### src/rtl/game_pkg.sv
`default_nettype none
// ============================================================================
// Module      : game_pkg
// Description : Shared types and constants for the game-flow sequencer:
//               screen states, char ROM text pages, frame counter width.
// Revision    : 1.0 - initial release
// ============================================================================
package game_pkg;

    typedef enum logic [1:0] {
        MENU      = 2'd0,
        PLAYING   = 2'd1,
        LEVEL_UP  = 2'd2,
        GAME_OVER = 2'd3
    } game_state_t;

    localparam logic [1:0] PAGE_TITLE = 2'd0;
    localparam logic [1:0] PAGE_LEVEL = 2'd1;
    localparam logic [1:0] PAGE_LOSE  = 2'd2;
    localparam logic [1:0] PAGE_WIN   = 2'd3;

    localparam int FRAME_CNT_W = 16;

    // Larger of two integers, used to size the shared frame timers
    function automatic int max_of(input int a, input int b);
        return (a > b) ? a : b;
    endfunction

endpackage
`default_nettype wire

### src/rtl/game_sequencer_if.sv
`default_nettype none
// ============================================================================
// Module      : game_sequencer_if
// Description : Signal bundle between the game sequencer and the VGA
//               pipeline / game logic. The sequencer uses the master view,
//               the surrounding pipeline uses the slave view.
// Revision    : 1.0 - initial release
// ============================================================================
interface game_sequencer_if;
    import game_pkg::*;

    logic                   vblnk;
    logic                   btn_start;
    logic                   player_dead;
    logic                   level_done;
    logic                   start_game;
    logic [1:0]             game_state;
    logic [1:0]             text_page;
    logic                   text_visible;
    logic [2:0]             level;
    logic [FRAME_CNT_W-1:0] frame_cnt;

    modport master (
        input  vblnk, btn_start, player_dead, level_done,
        output start_game, game_state, text_page, text_visible, level, frame_cnt
    );

    modport slave (
        output vblnk, btn_start, player_dead, level_done,
        input  start_game, game_state, text_page, text_visible, level, frame_cnt
    );

endinterface
`default_nettype wire

### src/rtl/game_sequencer_btn_debounce.sv
`default_nettype none
// ============================================================================
// Module      : btn_debounce
// Description : Start-button conditioner. Two-flop synchronizer, a counter
//               that accepts a level change only after DEBOUNCE_FRAMES
//               consecutive disagreeing frame samples, and a press strobe
//               that fires on the same sample that accepts a 0->1 change.
// Revision    : 1.0 - initial release
// ============================================================================
module btn_debounce #(
    parameter int DEBOUNCE_FRAMES = 3
) (
    input  wire logic clk,
    input  wire logic rst_n,
    input  wire logic sample_en,
    input  wire logic btn_in,
    output logic      btn_level,
    output logic      press
);

    localparam int c_cnt_w = (DEBOUNCE_FRAMES > 1) ? $clog2(DEBOUNCE_FRAMES) : 1;
    localparam logic [c_cnt_w-1:0] c_cnt_last = c_cnt_w'(DEBOUNCE_FRAMES - 1);

    logic               r_sync1;
    logic               r_sync2;
    logic               r_level;
    logic [c_cnt_w-1:0] r_cnt;
    logic               w_differ;
    logic               w_accept;

    assign w_differ  = (r_sync2 != r_level);
    // Press is combinational so the FSM sees it on the very tick it is accepted
    assign w_accept  = sample_en & w_differ & (r_cnt == c_cnt_last);
    assign press     = w_accept & r_sync2;
    assign btn_level = r_level;

    // Bring the asynchronous button into the clk domain
    always_ff @(posedge clk or negedge rst_n) begin
        if (!rst_n) begin
            r_sync1 <= 1'b0;
            r_sync2 <= 1'b0;
        end else begin
            r_sync1 <= btn_in;
            r_sync2 <= r_sync1;
        end
    end

    // Count consecutive disagreeing frame samples; any agreeing sample restarts
    always_ff @(posedge clk or negedge rst_n) begin
        if (!rst_n) begin
            r_level <= 1'b0;
            r_cnt   <= '0;
        end else if (sample_en) begin
            if (w_accept) begin
                r_level <= r_sync2;
                r_cnt   <= '0;
            end else if (w_differ) begin
                r_cnt   <= r_cnt + c_cnt_w'(1);
            end else begin
                r_cnt   <= '0;
            end
        end
    end

endmodule
`default_nettype wire

### src/rtl/game_sequencer.sv
`default_nettype none
// ============================================================================
// Module      : game_sequencer
// Description : Frame-synchronous game-flow controller. Walks MENU ->
//               PLAYING -> LEVEL_UP / GAME_OVER, changing screens only on
//               the vertical-blank tick so the display never tears. Drives
//               the start_game gate, char ROM page and blinking text enable.
// Revision    : 1.0 - initial release
// ============================================================================
module game_sequencer
    import game_pkg::*;
#(
    parameter int BLINK_FRAMES    = 30,
    parameter int DEBOUNCE_FRAMES = 3,
    parameter int LEVELUP_FRAMES  = 120,
    parameter int GAMEOVER_FRAMES = 180,
    parameter int MAX_LEVEL       = 4
) (
    input  wire logic         clk,
    input  wire logic         rst_n,
    game_sequencer_if.master  bus
);

    // One timer width covers every frame-count duration
    localparam int c_tmr_max = max_of(max_of(BLINK_FRAMES, LEVELUP_FRAMES),
                                      max_of(GAMEOVER_FRAMES, DEBOUNCE_FRAMES));
    localparam int c_tmr_w   = (c_tmr_max > 1) ? $clog2(c_tmr_max) : 1;

    localparam logic [c_tmr_w-1:0] c_blink_last = c_tmr_w'(BLINK_FRAMES - 1);
    localparam logic [c_tmr_w-1:0] c_lu_last    = c_tmr_w'(LEVELUP_FRAMES - 1);
    localparam logic [c_tmr_w-1:0] c_go_last    = c_tmr_w'(GAMEOVER_FRAMES - 1);
    localparam logic [2:0]         c_max_level  = 3'(MAX_LEVEL);

    logic                   r_vblnk_d;
    logic                   w_tick;
    logic [FRAME_CNT_W-1:0] r_frame_cnt;
    logic                   r_dead_f;
    logic                   r_done_f;
    logic                   w_dead;
    logic                   w_done;
    logic                   w_press;

    game_state_t            r_state,  w_state_nx;
    logic [2:0]             r_level,  w_level_nx;
    logic [1:0]             r_page,   w_page_nx;
    logic                   r_vis,    w_vis_nx;
    logic                   r_start,  w_start_nx;
    logic [c_tmr_w-1:0]     r_timer,  w_timer_nx;
    logic [c_tmr_w-1:0]     r_blink,  w_blink_nx;

    assign w_tick = bus.vblnk & ~r_vblnk_d;
    // A pulse landing on the tick cycle itself still counts at that tick
    assign w_dead = r_dead_f | bus.player_dead;
    assign w_done = r_done_f | bus.level_done;

    btn_debounce #(
        .DEBOUNCE_FRAMES (DEBOUNCE_FRAMES)
    ) u_btn_debounce (
        .clk       (clk),
        .rst_n     (rst_n),
        .sample_en (w_tick),
        .btn_in    (bus.btn_start),
        .btn_level (),
        .press     (w_press)
    );

    // Vblank edge detect and free-running frame counter
    always_ff @(posedge clk or negedge rst_n) begin
        if (!rst_n) begin
            r_vblnk_d   <= 1'b0;
            r_frame_cnt <= '0;
        end else begin
            r_vblnk_d <= bus.vblnk;
            if (w_tick) begin
                r_frame_cnt <= r_frame_cnt + FRAME_CNT_W'(1);
            end
        end
    end

    // Hold gameplay events until the next tick, then drop them
    always_ff @(posedge clk or negedge rst_n) begin
        if (!rst_n) begin
            r_dead_f <= 1'b0;
            r_done_f <= 1'b0;
        end else if (w_tick) begin
            r_dead_f <= 1'b0;
            r_done_f <= 1'b0;
        end else begin
            if (bus.player_dead) r_dead_f <= 1'b1;
            if (bus.level_done)  r_done_f <= 1'b1;
        end
    end

    // Screen state, timers and registered outputs
    always_ff @(posedge clk or negedge rst_n) begin
        if (!rst_n) begin
            r_state <= MENU;
            r_level <= 3'd0;
            r_page  <= PAGE_TITLE;
            r_vis   <= 1'b1;
            r_start <= 1'b0;
            r_timer <= '0;
            r_blink <= '0;
        end else begin
            r_state <= w_state_nx;
            r_level <= w_level_nx;
            r_page  <= w_page_nx;
            r_vis   <= w_vis_nx;
            r_start <= w_start_nx;
            r_timer <= w_timer_nx;
            r_blink <= w_blink_nx;
        end
    end

    // Next-state and output decode, evaluated only on frame ticks
    always_comb begin
        w_state_nx = r_state;
        w_level_nx = r_level;
        w_page_nx  = r_page;
        w_vis_nx   = r_vis;
        w_timer_nx = r_timer;
        w_blink_nx = r_blink;

        if (w_tick) begin
            case (r_state)
                MENU: begin
                    if (w_press) begin
                        w_state_nx = PLAYING;
                        w_level_nx = 3'd1;
                        w_vis_nx   = 1'b0;
                        w_timer_nx = '0;
                    end else if (r_blink == c_blink_last) begin
                        w_blink_nx = '0;
                        w_vis_nx   = ~r_vis;
                    end else begin
                        w_blink_nx = r_blink + c_tmr_w'(1);
                    end
                end
                PLAYING: begin
                    if (w_dead) begin
                        w_state_nx = GAME_OVER;
                        w_page_nx  = PAGE_LOSE;
                        w_vis_nx   = 1'b1;
                        w_timer_nx = '0;
                    end else if (w_done && (r_level >= c_max_level)) begin
                        w_state_nx = GAME_OVER;
                        w_page_nx  = PAGE_WIN;
                        w_vis_nx   = 1'b1;
                        w_timer_nx = '0;
                    end else if (w_done) begin
                        w_state_nx = LEVEL_UP;
                        w_page_nx  = PAGE_LEVEL;
                        w_vis_nx   = 1'b1;
                        w_timer_nx = '0;
                    end
                end
                LEVEL_UP: begin
                    if (r_timer == c_lu_last) begin
                        w_state_nx = PLAYING;
                        w_level_nx = (r_level < c_max_level) ? r_level + 3'd1 : r_level;
                        w_vis_nx   = 1'b0;
                        w_timer_nx = '0;
                    end else begin
                        w_timer_nx = r_timer + c_tmr_w'(1);
                    end
                end
                GAME_OVER: begin
                    if (w_press || (r_timer == c_go_last)) begin
                        w_state_nx = MENU;
                        w_level_nx = 3'd0;
                        w_page_nx  = PAGE_TITLE;
                        w_vis_nx   = 1'b1;
                        w_timer_nx = '0;
                        w_blink_nx = '0;
                    end else begin
                        w_timer_nx = r_timer + c_tmr_w'(1);
                    end
                end
                default: begin
                    w_state_nx = MENU;
                end
            endcase
        end

        w_start_nx = (w_state_nx == PLAYING);
    end

    assign bus.start_game   = r_start;
    assign bus.game_state   = r_state;
    assign bus.text_page    = r_page;
    assign bus.text_visible = r_vis;
    assign bus.level        = r_level;
    assign bus.frame_cnt    = r_frame_cnt;

endmodule
`default_nettype wire

### src/flat_wrapper.sv
// flat-port wrapper written by rule: the top's interface ports become plain ports
module game_sequencer_flat import game_pkg::*;
#(
    parameter int BLINK_FRAMES    = 30,
    parameter int DEBOUNCE_FRAMES = 3,
    parameter int LEVELUP_FRAMES  = 120,
    parameter int GAMEOVER_FRAMES = 180,
    parameter int MAX_LEVEL       = 4
)
  (clk, rst_n, bus_vblnk, bus_btn_start, bus_player_dead, bus_level_done, bus_start_game, bus_game_state, bus_text_page, bus_text_visible, bus_level, bus_frame_cnt);
  game_sequencer_if bus_i ();
  input  wire logic clk;
  input  wire logic rst_n;
  input wire logic [$bits(bus_i.vblnk)-1:0] bus_vblnk;
  input wire logic [$bits(bus_i.btn_start)-1:0] bus_btn_start;
  input wire logic [$bits(bus_i.player_dead)-1:0] bus_player_dead;
  input wire logic [$bits(bus_i.level_done)-1:0] bus_level_done;
  output wire logic [$bits(bus_i.start_game)-1:0] bus_start_game;
  output wire logic [$bits(bus_i.game_state)-1:0] bus_game_state;
  output wire logic [$bits(bus_i.text_page)-1:0] bus_text_page;
  output wire logic [$bits(bus_i.text_visible)-1:0] bus_text_visible;
  output wire logic [$bits(bus_i.level)-1:0] bus_level;
  output wire logic [$bits(bus_i.frame_cnt)-1:0] bus_frame_cnt;
  assign bus_i.vblnk = bus_vblnk;
  assign bus_i.btn_start = bus_btn_start;
  assign bus_i.player_dead = bus_player_dead;
  assign bus_i.level_done = bus_level_done;
  assign bus_start_game = bus_i.start_game;
  assign bus_game_state = bus_i.game_state;
  assign bus_text_page = bus_i.text_page;
  assign bus_text_visible = bus_i.text_visible;
  assign bus_level = bus_i.level;
  assign bus_frame_cnt = bus_i.frame_cnt;
  game_sequencer #(.BLINK_FRAMES(BLINK_FRAMES), .DEBOUNCE_FRAMES(DEBOUNCE_FRAMES), .LEVELUP_FRAMES(LEVELUP_FRAMES), .GAMEOVER_FRAMES(GAMEOVER_FRAMES), .MAX_LEVEL(MAX_LEVEL)) u_core (.clk(clk), .rst_n(rst_n), .bus(bus_i));
endmodule
### config.mk
export PLATFORM = asap7
export DESIGN_NAME = game_sequencer_flat
export DESIGN_NICKNAME = d
export VERILOG_FILES = /design/src/rtl/game_pkg.sv /design/src/rtl/game_sequencer_if.sv /design/src/rtl/game_sequencer_btn_debounce.sv /design/src/rtl/game_sequencer.sv /design/src/flat_wrapper.sv
export SDC_FILE = /design/constraint.sdc
export NUM_CORES = 1
export LEC_CHECK = 0
export BUFFER_PORTS_ARGS = -buffer_cell BUFx4_ASAP7_75t_R
export CORE_MARGIN = 1.5
export CORE_UTILIZATION = 50
export CORNER = WC
export DETAILED_ROUTE_END_ITERATION = 10
export PLACE_DENSITY = 0.82
export SYNTH_ARGS = -nofsm -noshare
export SYNTH_HDL_FRONTEND = slang
export SYNTH_SLANG_ARGS = --single-unit
### constraint.sdc
# times in ps, capacitances in fF
create_clock -name clk -period 840 [get_ports clk]
set_input_delay 84 -clock clk [delete_from_list [all_inputs] [get_ports clk]]
set_output_delay 84 -clock clk [all_outputs]
set_load 2 [all_outputs]
# Yosys cells after proc, flatten, opt, wreduce, memory -nomap -nowiden
# Index checks and enable logic that the tools add are counted.
# word_totals
reg_bits	49
in_bits	6
out_inout_bits	25
wordCells	103
# classes
addsub	5
n_lt_le_gt_ge	2
n_eq_ne	16
n_mux	43
bitwise_logic	8
reduce_logical	14
# op_table
cell	count
two-way mux 8 bit	9
one-hot mux 8 bit (4 select lines)	1
two-way mux 2 bit	13
adder 16 x 1 -> 16 bit (second input constant)	1
adder 8 x 1 -> 8 bit (second input constant)	2
one-hot mux 8 bit (2 select lines)	1
two-way mux 3 bit	4
two-way mux 1 bit	11
one-hot mux 3 bit (3 select lines)	1
== test 8 x 5 -> 1 bit (second input constant)	1
== test 8 x 7 -> 1 bit (second input constant)	1
== test 8 bit (second input constant)	1
inequality test 2 x 1 -> 1 bit (second input constant)	4
one-hot mux 2 bit (4 select lines)	1
AND reduction 4 bit	2
nonzero test 2 bit	4
== test 2 bit (second input constant)	3
AND reduction 6 bit	1
AND reduction 5 bit	1
AND 1 bit	4
== test 2 x 1 -> 1 bit (second input constant)	2
inequality test 4 x 1 -> 1 bit (second input constant)	1
one-hot mux 1 bit (4 select lines)	1
one-hot mux 2 bit (2 select lines)	1
15 further kinds	17

# Longest topological paths before layout
# depth
depth_word	10
ltp_mapped	9
depth_no_buf	6

# Cells and area by module
# A second synthesis with hierarchy kept.
# unflattened
cells_unflattened	275
area_unflattened_um2	39.585
# by_module_without_submodules
mod	n_inst	cells_each	area_per_inst_um2	seq_area_each_um2
game_sequencer	1	253	36.348	16.680
btn_debounce	1	22	3.237	1.895

# Worst setup path before layout
# Ideal clock, no wire load.
# synth_path
path_kind	register to register
start	register u_core.r_frame_cnt[0], in the netlist u_core.bus.frame_cnt[0]
end	register u_core.r_frame_cnt[15], in the netlist u_core.bus.frame_cnt[15]
setup_time_ps	38.8
arrival_ps	479.0
required_time_ps	801.2
setup_slack_ps	322.3
stages_incl_launch_ff	7
n_path_buf	0
synth_period_minus_slack_ps	517.7
cell_sequence	DFFASRHQNx1 > OR4x1 > OR4x2 > OR5x1 > OR4x2 > NOR2x2 > XNOR2x1
# synth_between
elab_chain_cells	1
# synth_rtl
item	line	source
start, declared	game_sequencer.sv:36	logic [FRAME_CNT_W-1:0] r_frame_cnt;
start signal, assigned	game_sequencer.sv:75	r_frame_cnt <= r_frame_cnt + FRAME_CNT_W'(1);
adder 16 x 1 -> 16 bit	game_sequencer.sv:75	
# No other way between the ends.
# A chain may end at the register's enable or synchronous reset.

# Final worst setup path
# Same ends and word-level chain as after synthesis.

==> impl_metrics.tcl <==
set metrics [dict create \
    cpMostUsedCell "OR4x2" \
    area_growth_pct 19.5 \
    fillers 399 \
    drtIter0Drc 69 \
    die_area_um2 139 \
    grt_pass1_vias 2533 \
    top_layer "M5" \
    hold_viol_final 0 \
    max-vdd-ir-drop_mv 1.16 \
    ios 31 \
    hpwl_um 496 \
    cp_slowest_stage_delay_ps 124 \
    cts_tree "done" \
    synth-main-ff-cell "DFFASRHQNx1" \
    wl_um 652 \
    m4_length_um 68 \
    die_w_um 11.8 \
    nNetsFinal 359 \
    worstRegToRegCells 6 \
    min_period_ps 545 \
    firstDrtPassIters 2 \
    syn_inst 273 \
    grt_pass1_wl_um 1140 \
    finalSetupViolCount 0 \
    fin_area_um2 46.0 \
    start_util_pct 50.9 \
    ys_ff_latch 49 \
    critPathArrivalTime_ps 599 \
    hold_class "in -> async" \
    cts_buffers 5 \
    cts-htree-levels 2 \
    postCtsSetupBuffers 0 \
    finalCritPeriodShare_pct 64.9 \
    wl_m2_um 237 \
    synth_cell_types 30 \
    dpl_cell_area_um2 45.0 \
    yosysSeqAreaShare_pct 48.3 \
    status "finished, final reports clean" \
    powerDensity_nw_per_um2 4110 \
    worst-path-max-fanout 5 \
    fin_cells 418 \
    fmax_mhz 1840 \
    r2r_start "u_core.bus.frame_cnt[0]$_DFFE_PN0P_" \
    cts.clk_slew.worst_paths_ps 69 \
    cp-end-kind "register" \
    routedWlPerCell_um 1.56 \
    grt_start_max_net_pins 50 \
    diodes 0 \
    routed-wl-m3_um 337 \
    overflow 0 \
    track_usage_pct 6.10 \
    cp_cell_sequence "OR4x1, OR4x2, OR5x1, OR4x2, NOR2x2, XNOR2x1" \
    worst_clock_skew_ps 10.1 \
    r2r_slack_ps 295 \
    slew_violations 0 \
    placed_cells 408 \
    async_flop_share_pct 100 \
    gp_congestion 0.566 \
    maxCapViolations 0 \
    crit_required_ps 895 \
    cts.sinks 49 \
    clk_latency_ps 86 \
    rsz0062_at_grt "no" \
    drive_above_1_share_pct 26.3 \
    cts.path.max_buffers 2 \
    drc 0 \
    clock-root-buffer "BUFx2" \
    port-buffer-count 30 \
    die_h_um 11.8 \
    crit_slowest_cell "DFFASRHQNx1" \
    syn_avg_cell_area_um2 0.141 \
    viasPerCell 6.34 \
    p_leak_uw 0.461 \
    syn_area_um2 38.5 \
    relSlewSlack_pct 44.2 \
    core_area_um2 75.6 \
    r2r-end "u_core.bus.frame_cnt[15]$_DFFE_PN0P_" \
    ant_nets 0 \
    path_class "reg -> reg" \
    rows 32 \
    start_kind "register" \
    synth_warnings 1 \
    tightest_slew_ps 179 \
    num_vias 2651 \
    setup_tns_ps 0 \
]
## cell usage after synthesis, types with 2 or more instances
cell / number / area [um^2]
OR2x2: 8 / 0.700
AOI21x1: 6 / 0.700
AND4x1: 14 / 1.43
OAI21x1: 8 / 0.933
DFFASRHQNx1: 49 / 18.6
OA22x2: 3 / 0.437
AO32x1: 2 / 0.233
OR4x2: 3 / 0.350
OR3x1: 17 / 1.49
OR4x1: 5 / 0.510
OR5x1: 5 / 0.583
AND3x1: 5 / 0.437
AND5x1: 2 / 0.233
OA211x2: 3 / 0.350
BUFx2: 7 / 0.510
NOR2x1: 11 / 0.962
OA21x2: 9 / 0.919
XNOR2x2: 11 / 1.76
INVx1: 53 / 2.32
XNOR2x1: 2 / 0.350
NAND2x1: 5 / 0.437
AO21x1: 25 / 2.19
AND2x2: 13 / 1.14
## how the worst max path moves through the flow
stage,start,endpoint,slack (ps),cells after the start
2_1_floorplan,u_core.bus.frame_cnt[0]$_DFFE_PN0P_,u_core.bus.frame_cnt[15]$_DFFE_PN0P_,322,6
3_3_place_gp,bus_vblnk,u_core.bus.frame_cnt[15]$_DFFE_PN0P_,307,7
6_report,u_core.bus.frame_cnt[0]$_DFFE_PN0P_,u_core.bus.frame_cnt[15]$_DFFE_PN0P_,295,6
5_1_grt,u_core.bus.frame_cnt[0]$_DFFE_PN0P_,u_core.bus.frame_cnt[15]$_DFFE_PN0P_,282,6
3_5_place_dp,bus_vblnk,u_core.bus.frame_cnt[15]$_DFFE_PN0P_,305,7
4_1_cts,u_core.bus.frame_cnt[0]$_DFFE_PN0P_,u_core.bus.frame_cnt[15]$_DFFE_PN0P_,297,6
## registers in the layout (all words and copies together), names as in the netlist, 2 cells and up
name                         flops
u_core.bus.game_state            2
u_core.u_btn_debounce.r_cnt      2
u_core.r_timer                   8
u_core.bus.frame_cnt            16
u_core.bus.level                 3
u_core.r_blink                   8
u_core.bus.text_page             2
## power by group
group	switching (uW)	internal [uW]
Clock	17.0	12.6
Combinational	38.9	39.6
Sequential	15.8	64.9
## critical path, delay by kind of cell, from the launching register on
family	cells	cell delay (ps)
xor gates and xnor gates	1	32
DFF	1	124
and+or+nand+nor	5	356
## logic make-up (layout without fill, tap and decap cells)
| family | after synthesis | after routing | synth area share [%] |
|---|---|---|---|
| compound gates | 58 | 58 | 15.8 |
| xor+xnor | 14 | 14 | 5.91 |
| buf+inv | 60 | 93 | 7.35 |
| flops | 49 | 49 | 48.3 |
| other cells | 1 | 49 | 0.114 |
| simple gates | 91 | 91 | 22.6 |
## routing by layer
metal | vias to the layer above | global-route usage [%]
M1 | 1025 | -
M2 | 1471 | 13.3
M3 | 134 | 12.7
M4 | 21 | 2.73
M5 | 0 | 1.05
M6 | 0 | 0
M7 | - | 0
## area by class of cell
| type | instances | area, um^2 | share of cell area [%] |
|---|---|---|---|
| Sequential cell | 49 | 18.6 | 40.4 |
| Clock inverter | 1 | 0.102 | 0.222 |
| Clock buffer | 7 | 0.744 | 1.62 |
| Tap cell | 64 | 1.87 | 4.06 |
| Multi-Input combinational cell | 163 | 17.0 | 37.1 |
| Timing Repair Buffer | 32 | 3.21 | 6.97 |
| Tie cell | 49 | 2.14 | 4.66 |
| Inverter | 53 | 2.32 | 5.04 |
## through the flow
stage	hold slack, ps	power, uW	setup slack (ps)	util, %
2_1_floorplan	41.2	139	322	-
3_3_place_gp	67.9	160	307	59.5
3_5_place_dp	68.0	161	305	59.5
4_1_cts	20.9	190	297	60.9
5_1_grt	14.3	197	282	60.9
6_report	18.6	189	295	60.9
## placed cells by master (no fill, tap or decap), types with 3 or more instances in the layout
cell type / instances
AOI21x1: 6
OR4x1: 5
INVx1: 53
TIEHIx1: 49
OR2x2: 8
XNOR2x2: 11
OA211x2: 3
AND3x1: 5
NAND2x1: 5
NOR2x1: 11
OA22x2: 3
AND4x1: 14
OR3x1: 17
AO21x1: 25
AND2x2: 13
OR4x2: 3
OR5x1: 5
OA21x2: 9
BUFx2: 7
DFFASRHQNx1: 49
BUFx4: 30
OAI21x1: 8
## what timing repair did
item                                    4_1_cts  5_1_grt
endpoints found under the hold margin         2        0
gates resized for setup                       0        0
hold buffers                                  2        0
endpoints found under the setup margin        0        0
Note: power is estimated with default switching activity, not from simulation.
